$ cat config.mk
export PLATFORM = ihp-sg13g2
export DESIGN_NAME = imem_loader
export DESIGN_NICKNAME = d
export VERILOG_FILES = /design/src/rtl/imem_loader.sv
export SDC_FILE = /design/constraint.sdc
export NUM_CORES = 1
export LEC_CHECK = 0
export ABC_AREA = 1
export BUFFER_PORTS_ARGS = -buffer_cell sg13g2_buf_2
export CAP_MARGIN = 15
export CELL_PAD_IN_SITES_DETAIL_PLACEMENT = 1
export CELL_PAD_IN_SITES_GLOBAL_PLACEMENT = 2
export CORE_MARGIN = 20
export CORE_UTILIZATION = 40
export CTS_BUF_LIST = sg13g2_buf_4 sg13g2_buf_8
export DETAILED_ROUTE_END_ITERATION = 8
export HOLD_SLACK_MARGIN = 0.15
export PLACE_DENSITY_LB_ADDON = 0.1
export SLEW_MARGIN = 15
export SYNTH_ARGS = -nofsm -noshare
export SYNTH_HDL_FRONTEND = slang
export SYNTH_SLANG_ARGS = --single-unit
export TNS_END_PERCENT = 100
$ cat constraint.sdc
create_clock -name clk -period 3.2 [get_ports clk]
set_input_delay 0.64 -clock clk [delete_from_list [all_inputs] [get_ports clk]]
set_output_delay 0.64 -clock clk [all_outputs]
set_load 0.02 [all_outputs]
$ cat src/rtl/imem_loader.sv
// Byte-stream loader for instruction memory: assembles little-endian words and writes them sequentially.
// Optional trailing 8-bit checksum byte when CHECKSUM_EN is defined.
module imem_loader #(
  parameter int NUM_INSTR = 1024,
  parameter int ADDR_W    = 10
) (
  input  logic              clk,
  input  logic              n_rst,
  input  logic              start,
  input  logic              byte_valid,
  input  logic [7:0]        byte_data,
  output logic              byte_ready,
  output logic              we,
  output logic [ADDR_W-1:0] waddr,
  output logic [31:0]       wdata,
  output logic              cpu_hold,
  output logic              done,
  output logic              error
);

  typedef enum logic [2:0] {
    IDLE, LEN0, LEN1, DATA,
`ifdef CHECKSUM_EN
    CSUM,
`endif
    DONE, ERR
  } state_t;

  localparam logic [16:0] MAX_LEN = 17'(NUM_INSTR);

  state_t      state, nstate;
  logic [7:0]  len_lo;
  logic [15:0] len;
  logic [15:0] widx;
  logic [1:0]  bcnt;
  logic [23:0] word;
  logic        xfer;
  logic        start_ok;
  logic        last_word;
  logic [15:0] len_full;

`ifdef CHECKSUM_EN
  logic [7:0] sum;
  logic [7:0] csum_total;
  assign csum_total = sum + byte_data;
`endif

  assign xfer      = byte_valid & byte_ready;
  assign len_full  = {byte_data, len_lo};
  assign last_word = (widx == len - 16'd1);
  assign start_ok  = start & ((state == IDLE) | (state == DONE) | (state == ERR));
  assign done      = (state == DONE);
  assign error     = (state == ERR);
  assign cpu_hold  = (state != DONE);

  always_ff @(posedge clk or negedge n_rst) begin
    if (!n_rst) state <= IDLE;
    else        state <= nstate;
  end

  always_comb begin
    nstate     = state;
    byte_ready = 1'b0;
    case (state)
      IDLE, DONE, ERR: begin
        if (start) nstate = LEN0;
      end
      LEN0: begin
        byte_ready = 1'b1;
        if (xfer) nstate = LEN1;
      end
      LEN1: begin
        byte_ready = 1'b1;
        if (xfer) begin
          if (len_full == 16'd0)
`ifdef CHECKSUM_EN
            nstate = CSUM;
`else
            nstate = DONE;
`endif
          else if ({1'b0, len_full} > MAX_LEN) nstate = ERR;
          else                                 nstate = DATA;
        end
      end
      DATA: begin
        byte_ready = 1'b1;
        // The final word's write strobe fires in the first cycle of the next state.
        if (xfer && bcnt == 2'd3 && last_word)
`ifdef CHECKSUM_EN
          nstate = CSUM;
`else
          nstate = DONE;
`endif
      end
`ifdef CHECKSUM_EN
      CSUM: begin
        byte_ready = 1'b1;
        if (xfer) nstate = (csum_total == 8'd0) ? DONE : ERR;
      end
`endif
      default: nstate = IDLE;
    endcase
  end

  always_ff @(posedge clk or negedge n_rst) begin
    if (!n_rst) begin
      we     <= 1'b0;
      waddr  <= '0;
      wdata  <= '0;
      len_lo <= '0;
      len    <= '0;
      widx   <= '0;
      bcnt   <= '0;
      word   <= '0;
`ifdef CHECKSUM_EN
      sum    <= '0;
`endif
    end else begin
      we <= 1'b0;
      if (start_ok) begin
        widx <= '0;
        bcnt <= '0;
`ifdef CHECKSUM_EN
        sum  <= '0;
`endif
      end
      if (state == LEN0 && xfer) len_lo <= byte_data;
      if (state == LEN1 && xfer) len    <= len_full;
      if (state == DATA && xfer) begin
        bcnt <= bcnt + 2'd1;
`ifdef CHECKSUM_EN
        sum  <= csum_total;
`endif
        if (bcnt == 2'd3) begin
          we    <= 1'b1;
          wdata <= {byte_data, word};
          waddr <= widx[ADDR_W-1:0];
          widx  <= widx + 16'd1;
        end else begin
          word[{bcnt, 3'b000} +: 8] <= byte_data;
        end
      end
    end
  end

endmodule

# ---- After elaboration in Yosys (flattened, before gate mapping)
# Index checks and enable logic that the tools add are counted.
dict set report word_totals {
  reg_bits 112
  inputBits 12
  output_inout_bits 47
  word_cells 62
}
dict set report op_classes {
  addsub 4
  order_cmp 1
  eq_ne 12
  shifts 2
  mux 16
  bitwise_logic 5
  reduce_logical 13
}
# cell n
set op_table {}
lappend op_table {{$mux W16} 3}
lappend op_table {{$bwmux W24} 1}
lappend op_table {{$shift A8 B7 Y24 const A} 1}
lappend op_table {{$shiftx A8 B7 Y24} 1}
lappend op_table {{$mux W3} 6}
lappend op_table {{$add A16 B1 Y16 const B} 1}
lappend op_table {{$eq A16 B16 Y1} 1}
lappend op_table {{$gt A16 B11 Y1 const B} 1}
lappend op_table {{$logic_not A16 Y1} 1}
lappend op_table {{$sub A16 B1 Y16 const B} 1}
lappend op_table {{$pmux W3 S4} 1}
lappend op_table {{$ne A2 B2 Y1 const B} 4}
lappend op_table {{$neg A5 Y7} 1}
lappend op_table {{$eq A3 B2 Y1 const B} 2}
lappend op_table {{$eq A3 B3 Y1 const B} 2}
lappend op_table {{$reduce_or A3 Y1} 2}
lappend op_table {{$logic_and A1 B1 Y1} 5}
lappend op_table {{$mux W2} 2}
lappend op_table {{$reduce_and A2 Y1} 2}
lappend op_table {{$reduce_and A4 Y1} 1}
lappend op_table {{$eq A3 B1 Y1 const B} 1}
lappend op_table {{$logic_not A3 Y1} 1}
lappend op_table {{$mux W1} 3}
lappend op_table {{$ne A3 B3 Y1 const B} 1}
lappend op_table {{other kinds (6)} 8}

# ---- Logic depth before layout (Yosys ltp)
# Gate-level depths: netlist of the first run.
dict set report depth {
  depth_word 8
  mapped_depth 19
  mapped_depth_nobuf 19
}

# ---- Worst setup path before layout of the first run
# Ideal clock, no wire load.
dict set report synth_path {
  path_type {input port to flip-flop}
  startpoint {input port byte_valid}
  endpoint {register widx[15]}
  setup_ns 0.118
  t_arrival_ns 1.767
  t_required_ns 3.082
  setup_slack_ns 1.314
  cell_stages 14
  path_buffers 1
  path_cell_list {nand2_2 -> nor2_2 -> buf_2 -> inv_1 -> nor2_2 -> nand3_1 -> nor3_1 -> nand3_1 -> nor4_1 -> nand4_1 -> nor2_2 -> nand2_1 -> nor2_1 -> nand2b_1}
}
dict set report synth_via {
  elab_chain_len 3
}
# element line_no
set synth_lines {}
lappend synth_lines {{start, declared} 10} ;# input logic byte_valid,
lappend synth_lines {{$and A1 B1 Y1} 48} ;# assign xfer = byte_valid & byte_ready;
lappend synth_lines {{$logic_and A1 B1 Y1} 129} ;# if (state == DATA && xfer) begin
lappend synth_lines {{$mux W16} 129}
lappend synth_lines {{end signal, assigned} 138} ;# widx <= widx + 16'd1;
lappend synth_lines {{end, declared} 34} ;# logic [15:0] widx;
# No other way between the ends.
# A chain may end at the register's enable or synchronous reset.

# ---- Worst setup path in the final report of the first run
# Ends and elaborated chain as after synthesis.

==> out/qor.txt, run 1 <==
die area: 36,700 um2
first-pass GRT wire length: 27.6 mm
final setup fails: 0
status: finished with violations
Clock Skew: 0.00294 ns
number of DRC markers in iteration 0: 125
H-tree depth: 4
Tot GR Track Use: 0.0669
Final Hold Vio Count: 0
Peak VDD IR: 6.34 mV
pwr/cell area: 373 nW/um2
TritonCTS buffer count: 17
CP max-delay cell: nand4_1
Max Transition Viols Final: 0
top post-synthesis cells by area: dfrbpq_1, nand2_1, mux2_1, o21ai_1, nor2_1
CP Launch Type: primary input
failing checks: max-fanout violations
clk sinks: 112
Worst path most repeated cell: nor2_2
Via density: 6.01
Port Buffer Count: 58
vias in the first global route: 4,111
Post-CTS Setup Bufs: 0
syn_nets: 544
clock-pin slew on the worst setup and hold paths: 0.03 ns
Routed Antenna Nets: 0
RSZ-0062 raised after global routing: no
Unique masters post-synth: 26
Final Cycle Share: 0.697
antenna violations before repair: 0
worst setup margin: 0.970 ns
Compound-Gate Fraction of Synth Area: 0.0781
Fillers: 1,489
CP required: 3.32 ns
most common cell after layout, fill and taps aside: dfrbpq_1
Remaining DRCs: 0
num rows: 39
synthesized instance count: 532
post-CTS sizing: 0
WL/cell: 28.0 um
WP data arrival: 2.35 ns
CTS tree: done
core region area: 22,300 um2
Layout area overhead: 11.4%
Die Span Y: 192 um
Crit Path Max Fanout: 8
Post-CTS Hold Buffers: 0
syn avg cell area: 17.3 um2
Util after Layout: 0.460
Post-Route WL: 17.5 mm
Final nets: 640
Max stage delay on crit path: 0.21 ns
largest net degree at the start of global routing: 17
gpl congestion: 0.517
CP Cell Sequence: buf_2 > nand2_2 > nor2_2 > buf_2 > inv_1 > nor2_2 > nand3_1 > nor3_1 > nand3_1 > nor4_1 > nand4_1 > nor2_2 > nand2_1 > nor2_1 > nand2b_1
multiplexer share of the synthesized area: 0.0513
drt pass-1 iters: 4
largest family of logic cells by synthesized area: simple AND/OR/NAND/NOR gates
tap cells: 0
worst skew pair latency: 0.24 ns
Starting Density: 0.413
Max Root-Sink Buffers: 2
overall power: 0.00382 W
top cell type by total area after synthesis: dfrbpq_1
Seq/Total Area, Yosys: 0.596
Setup CP Type: in2reg
xor and xnor fraction of the mapped netlist area: 0.0189
max cap viols: 0
Max Fclk: 449 MHz
fin area: 10,200 um2
Worst setup EP type: register
DR vias: 3,762
gr ovfl total: 0
max-fanout violation count: 1
top-area cell type share of the netlist area: 0.596
final setup TNS: 0 ns
Yosys warning total: 1
chip width: 192 um
Slew HR: 0.845
mapped cell area: 9200 um2
most frequent cells in the layout: dfrbpq_1, nand2_1, buf_2
Final HPWL DP: 13.5 mm
Leak Pwr: 749 nW
Hold Crit Class: reg2reg
fraction of layout cells with a size suffix above 1: 0.152
minimum clock period: 2.23 ns
IO Count: 59
simple-gate portion of the synthesized area: 0.205
Post-Place Worst Slack: 0.693 ns
clock tree root driver cell: buf_8
flops & latches, synth: 112
Slew @ Worst Pin: 0.389 ns
DP Area: 9850 um2
# diodes: 0
layout make-up:
type,count,area [um2],share of cell area
multi-input cells,346,3250,0.317
inverters,54,296,0.0289
repair buffers,97,811,0.0791
clock buffers,17,401,0.0391
flip-flops and latches,112,5490,0.535
final timing paths:
| check | startpoint | to | slack (ns) | cells after the start |
|---|---|---|---|---|
| max | byte_valid | widx[15] | 0.97 | 15 |
| min | len_lo[0] | len_lo[0] | 0.29 | 2 |
| max reg2reg | state[0] | widx[15] | 1.01 | 16 |
| min reg2reg | len_lo[0] | len_lo[0] | 0.29 | 2 |
| max in group asynchronous | n_rst | wdata[30] | 1.69 | 4 |
| min in group asynchronous | n_rst | wdata[12] | 0.68 | 1 |
cells in the mapped netlist (all sizes together):
cell type    n
o21ai       52
nor4         2
inv         54
dfrbpq     112
nand2      114
nor2b        5
nand4        8
nor3        15
xor2         3
nor2        51
or2          1
buf         20
nand2b       4
a21oi       22
and3         1
nand3       29
a22oi        2
xnor2        9
a21o         2
mux2        26
stage by stage:
stage	instances	hold slack, ns
after floorplan	532	0.268
after global placement	609	0.278
after detailed placement	609	0.282
after CTS	626	0.292
after global routing	626	0.304
final	626	0.290
report_power, final:
part | internal [W] | total, W | switching (W)
logic | 0.000252 | 0.000657 | 0.000405
clock network | 0.000388 | 0.000710 | 0.000322
registers | 0.00231 | 0.00245 | 0.000136
total | 0.00295 | 0.00382 | 0.000864
state kept, by name, indices dropped and copies added (netlist names):
| register | cells |
|---|---|
| bcnt | 2 |
| len | 16 |
| len_lo | 8 |
| state | 3 |
| waddr | 10 |
| wdata | 32 |
| we | 1 |
| widx | 16 |
| word | 24 |
critical path: cells and delay by family:
| family | cells | cell delay [ns] |
|---|---|---|
| buffers and inverters | 3 | 0.33 |
| AND/OR/NAND/NOR | 12 | 1.36 |
layer usage:
layer / wire length, um / part of all wire / track usage
Metal3: 8060 / 0.46 / 0.110
Metal2: 9290 / 0.53 / 0.163
Metal5: 0 / 0 / 0
Metal4: 165 / 0.0094 / 0
cell families (layout without fill, tap and decap cells):
group           count (synthesis)  after routing
simple gates                  230            230
flops                         112            112
compound gates                 78             78
buf+inv                        74            168
mux                            26             26
xor+xnor                       12             12
(Power assumes the default switching activity.)
==> run 2, diff against run 1 <==
==> constraint.sdc (replaced) <==
create_clock -name clk -period 2.1 [get_ports clk]
set_input_delay 0.42 -clock clk [delete_from_list [all_inputs] [get_ports clk]]
set_output_delay 0.42 -clock clk [all_outputs]
set_load 0.02 [all_outputs]
==> run 2 against run 1 <==
Net effect: the flow still finishes with violations (max-fanout violations); core utilization increased by 0.66 points; die area is the same; sequential power rose by 53%; clock power is 54% higher; design area grew 1.4%; via count increased by 0.66%; critical path depth increased by 2.
==> out/qor.txt, run 2 (synthesis gave the netlist of run 1 again) <==
CP delay by family, top: simple AND/OR/NAND/NOR gates
Peak VDD IR: 6.00 mV (-5.4%)
WP data arrival: 2.02 ns (-0.33 ns)
Inst Count DP: 620 (+1.8%)
Final nets: 657 (+2.7%)
Routed Antenna Nets: 0 (unchanged)
Hold Crit Class: reg2reg
TritonCTS buffer count: 17 (unchanged)
Max Fclk: 527 MHz
CP required: 2.22 ns (-1.10 ns)
overall power: 0.00586 W (+53%)
largest net degree at the start of global routing: 17 (unchanged)
CTS tree: done
Worst setup EP type: register
worst setup margin: 0.202 ns (-0.769 ns)
Final Hold Vio Count: 0 (unchanged)
Via density: 5.89 (-2.0%)
fin cells: 643 (+2.7%)
Max Root-Sink Buffers: 2 (unchanged)
drt pass-1 iters: 4 (unchanged)
max-fanout violation count: 1 (unchanged)
Final HPWL DP: 13.8 mm (+2.5%)
IO Count: 59 (unchanged)
most common cell after layout, fill and taps aside: dfrbpq_1
Tot GR Track Use: 0.0671 (+0.000187)
Slew HR: 0.856 (+0.0113)
vias in the first global route: 4,140 (+0.71%)
Post-Place Worst Slack: 0.140 ns (-0.554 ns)
Starting Density: 0.413 (unchanged)
Buf+Inv Stages, Crit Path: 3 (unchanged)
final setup fails: 0 (unchanged)
CP max-delay cell: dfrbpq_1
Remaining DRCs: 0 (unchanged)
R2R cell count: 17 (+1)
gpl congestion: 0.523 (+1.2%)
clock-pin slew on the worst setup and hold paths: 0.03 ns (about the same)
antenna violations before repair: 0 (unchanged)
clock tree root driver cell: buf_8
number of DRC markers in iteration 0: 145 (+16%)
Critical Path Stages: 17 (+2)
most frequent cells in the layout: dfrbpq_1, nand2_1, buf_2
Final Cycle Share: 0.904
pwr/cell area: 564 nW/um2 (+51%)
CP Cell Sequence: nor2_2 > nand4_1 > buf_2 > nor3_2 > nand4_1 > buf_1 > nor3_2 > nand4_1 > buf_1 > nand3_1 > nand2_1 > nor2_1 > nand2_1 > nand2_2 > nand2_2 > nand2_1 > nand2_1
clk sinks: 112 (unchanged)
Top Registers: wdata (32), word (24)
CP Launch Type: register
Die Span Y: 192 um (unchanged)
Clock Skew: 0.00961 ns (+0.00667 ns)
Post-CTS Hold Buffers: 0 (unchanged)
fraction of layout cells with a size suffix above 1: 0.157 (+0.00532)
die area: 36,700 um2 (unchanged)
fin area: 10,400 um2 (+1.4%)
minimum clock period: 1.90 ns
Crit Path Max Fanout: 5 (-3)
DR vias: 3,787 (+0.66%)
Port Buffer Count: 58 (unchanged)
worst skew pair latency: 0.24 ns (about the same)
Slew @ Worst Pin: 0.361 ns (-0.0284 ns)
Worst path most repeated cell: nand2_1
max cap viols: 0 (unchanged)
chip width: 192 um (unchanged)
Max Transition Viols Final: 0 (unchanged)
Layout area overhead: 13.0%
Leak Pwr: 735 nW (-1.9%)
tap cells: 0 (unchanged)
H-tree depth: 4 (unchanged)
failing checks: max-fanout violations
Worst Hold Depth: 2 (unchanged)
worst hold slack: 0.293 ns (+0.00309 ns)
status: finished with violations
DP Area: 9930 um2 (+0.85%)
Most flops, register: wdata
max reg flops: 32 (unchanged)
Setup CP Type: reg2reg
gr ovfl total: 0 (unchanged)
Max stage delay on crit path: 0.23 ns (+0.02 ns)
core region area: 22,300 um2 (unchanged)
# diodes: 0 (unchanged)
num rows: 39 (unchanged)
WL/cell: 27.5 um (-1.8%)
Post-Route WL: 17.7 mm (+0.89%)
first-pass GRT wire length: 27.7 mm (+0.21%)
-- run 2: per-layer routing --
metal	track usage	part of all wire	up-vias	wire [um]
Metal1	-	-	2052	-
Metal2	0.162	0.54	1727	9620
Metal3	0.112	0.45	8	7950
Metal4	0	0.0056	0	99
Metal5	0	0	-	0
-- run 2: area by class of cell --
class                      instances  area [um2]
inverter                          54         296
sequential                       112        5490
timing repair buffer             114         940
multi-input combinational        346        3270
clock buffer                      17         401
fill                            1516       11900
-- run 2: where the power goes --
part | internal (W) | switching, W | total [W]
Clock | 0.000590 | 0.000496 | 0.00109
Sequential | 0.00353 | 0.000211 | 0.00374
Combinational | 0.000404 | 0.000630 | 0.00103
-- run 2: through the flow --
stage / utilization / setup TNS, ns
after floorplan: - / 0
after global placement: 0.446 / 0
after detailed placement: 0.446 / 0
after CTS: 0.463 / 0
after global routing: 0.466 / -0.00429
final: 0.466 / 0
-- run 2: worst min-delay path: stages (launching register included) --
cell and delay (ns):
dfrbpq_1 0.18, nand2_1 0.04, o21ai_1 0.04
-- run 2: repair_timing --
action | in CTS | in global routing
setup endpoints to repair | 0 | 5
hold endpoints to repair | 0 | 0
setup buffers | 0 | 6
resized for setup | 0 | 3
-- run 2: final timing paths --
path | start | endpoint | slack, ns
hold / removal | word[2] | word[2] | 0.29
setup reg to reg | len[1] | state[0] | 0.20
hold reg to reg | word[2] | word[2] | 0.29
setup / recovery | len[1] | state[0] | 0.20
max in group asynchronous | n_rst | word[9] | 1.05
min in group asynchronous | n_rst | wdata[11] | 0.43
==> run 3, diff against run 2 <==
--- a/config.mk
+++ b/config.mk
@@ -6,7 +6,7 @@
 export NUM_CORES = 1
 export LEC_CHECK = 0
 export ABC_AREA = 1
-export BUFFER_PORTS_ARGS = -buffer_cell sg13g2_buf_2
+export BUFFER_PORTS_ARGS = -buffer_cell sg13g2_buf_4
 export CAP_MARGIN = 15
 export CELL_PAD_IN_SITES_DETAIL_PLACEMENT = 1
 export CELL_PAD_IN_SITES_GLOBAL_PLACEMENT = 2
==> run 3 against run 2 <==
Net effect: the flow still finishes with violations (max-fanout violations); via count rose by 2.2%; highest routed layer unchanged; clock-buffer cell count did not move; largest power group unchanged; sequential power barely moved; worst hold slack got worse by 0.0031 ns; flip-flop and latch count did not move; sequential share of layout area fell by 2.0 points; worst setup slack got worse by 0.071 ns.
==> out/qor.txt, run 3 (synthesis gave the netlist of run 1 again) <==
status: finished with violations
failing checks: max-fanout violations
most frequent cells in the layout: dfrbpq_1, nand2_1, buf_4
Max Transition Viols Final: 0 (unchanged)
first-pass GRT wire length: 27.1 mm (-2.0%)
minimum clock period: 1.97 ns (+0.0707 ns)
DR vias: 3,872 (+2.2%)
max reg flops: 32 (unchanged)
Max Root-Sink Buffers: 2 (unchanged)
Remaining DRCs: 0 (unchanged)
Post-Route WL: 17.7 mm (about the same)
worst skew pair latency: 0.24 ns (about the same)
vias in the first global route: 4,117 (-0.56%)
WP data arrival: 2.09 ns (+0.07 ns)
Clock Skew: 0.00524 ns (-0.00436 ns)
Leak Pwr: 717 nW (-2.4%)
Top Registers: wdata (32), word (24)
antenna violations before repair: 0 (unchanged)
worst hold slack: 0.290 ns (-0.00310 ns)
tap cells: 0 (unchanged)
R2R setup slack: 0.13 ns (-0.07 ns)
TritonCTS buffer count: 17 (unchanged)
WL/cell: 27.1 um (-1.3%)
IO Count: 59 (unchanged)
wire length on Metal3: 7.77 mm (-2.2%)
final setup fails: 0 (unchanged)
RSZ-0062 raised after global routing: yes
max-fanout violation count: 1 (unchanged)
Post-CTS Hold Buffers: 0 (unchanged)
max cap viols: 0 (unchanged)
Final Hold Vio Count: 0 (unchanged)
CP required: 2.22 ns (about the same)
Peak VDD IR: 4.58 mV (-24%)
fin area: 10,800 um2 (+4.1%)
Metal4 wire length: 113 um (+14%)
Final nets: 665 (+1.2%)
clock-pin slew on the worst setup and hold paths: 0.04 ns (about the same)
Starting Density: 0.413 (unchanged)
Setup CP Type: reg2reg
Worst setup EP type: register
Layout area overhead: 17.6%
number of DRC markers in iteration 0: 173 (+19%)
drt pass-1 iters: 6 (+2)
fraction of layout cells with a size suffix above 1: 0.177 (+0.0196)
Slew HR: 0.894 (+0.0380)
Max Fclk: 508 MHz (-3.6%)
DP Area: 10,200 um2 (+2.9%)
Slew @ Worst Pin: 0.266 ns (-0.0953 ns)
Die Span Y: 192 um (unchanged)
die area: 36,700 um2 (unchanged)
num rows: 39 (unchanged)
core region area: 22,300 um2 (unchanged)
Port Buffer Count: 58 (unchanged)
pwr/cell area: 544 nW/um2 (-3.4%)
Tot GR Track Use: 0.0656 (-0.00147)
CP Launch Type: register
Final HPWL DP: 13.5 mm (-2.3%)
clock tree root driver cell: buf_8
largest net degree at the start of global routing: 17 (unchanged)
clk sinks: 112 (unchanged)
chip width: 192 um (unchanged)
Final Cycle Share: 0.938 (+0.0337)
Most flops, register: wdata
Hold Crit Class: reg2reg
Via density: 5.95 (+0.99%)
wire length on Metal2: 9.77 mm (+1.5%)
gr ovfl total: 0 (unchanged)
H-tree depth: 4 (unchanged)
Routed Antenna Nets: 0 (unchanged)
most common cell after layout, fill and taps aside: dfrbpq_1
CTS tree: done
Crit Path Max Fanout: 8 (+3)
# diodes: 0 (unchanged)
gpl congestion: 0.515 (-1.5%)
Util after Layout: 0.485 (+0.0190)
final setup TNS: 0 ns (unchanged)
==> run 3: cell types whose count changed in the layout (fill, tap and decap cells not counted), sizes merged <==
cell	before	now
buf	131	139
==> run 3: metal layers <==
metal | track usage | share of wire | up-vias
Metal5 | 0 | 0 | -
Metal4 | 0 | 0.0064 | 0
Metal3 | 0.105 | 0.44 | 20
Metal2 | 0.164 | 0.55 | 1783
Metal1 | - | - | 2069
==> run 3: final cells by class <==
class	count	area, um2
clock buffer	17	401
multi-input combinational	346	3290
fill	1494	11500
sequential	112	5490
timing repair buffer	122	1330
inverter	54	298
==> run 3: power by group <==
| part | switching (W) | internal, W | total (W) |
|---|---|---|---|
| clock | 0.000485 | 0.000590 | 0.00108 |
| combinational | 0.000631 | 0.000447 | 0.00108 |
| sequential | 0.000203 | 0.00353 | 0.00373 |
| total | 0.00132 | 0.00457 | 0.00589 |
==> run 3: path summary, 6_finish.rpt <==
check,cells past startpoint,end,startpoint
setup / recovery,13,wdata[1],state[1]
hold / removal,2,len_lo[1],len_lo[1]
setup reg to reg,13,wdata[1],state[1]
hold reg to reg,2,len_lo[1],len_lo[1]
max in group asynchronous,4,word[23],n_rst
min in group asynchronous,1,wdata[14],n_rst
==> run 3: timing repair <==
| item | CTS | global route |
|---|---|---|
| endpoints found under the setup margin | 0 | 7 |
| hold endpoints to repair | 0 | 0 |
| gates resized for setup | 0 | 13 |
| setup buffers | 0 | 19 |
==> run 3: stage by stage <==
step | instances | power [W] | worst slack, ns
6_report | 651 | 0.00589 | 0.131
5_1_grt | 651 | 0.00616 | -0.0341
4_1_cts | 632 | 0.00589 | 0.0285
3_5_place_dp | 615 | 0.00481 | 0.0336
3_3_place_gp | 615 | 0.00476 | 0.0992
2_1_floorplan | 532 | 0.00444 | 0.434
==> run 3: worst max-delay path: stages, from the launching register on <==
cell,delay [ns]
dfrbpq_2,0.20
inv_2,0.06
nor3_2,0.14
nand2_2,0.10
nor2_2,0.14
buf_1,0.10
buf_1,0.07
buf_1,0.07
buf_1,0.07
buf_1,0.07
buf_1,0.15
buf_1,0.22
buf_1,0.25
mux2_1,0.21
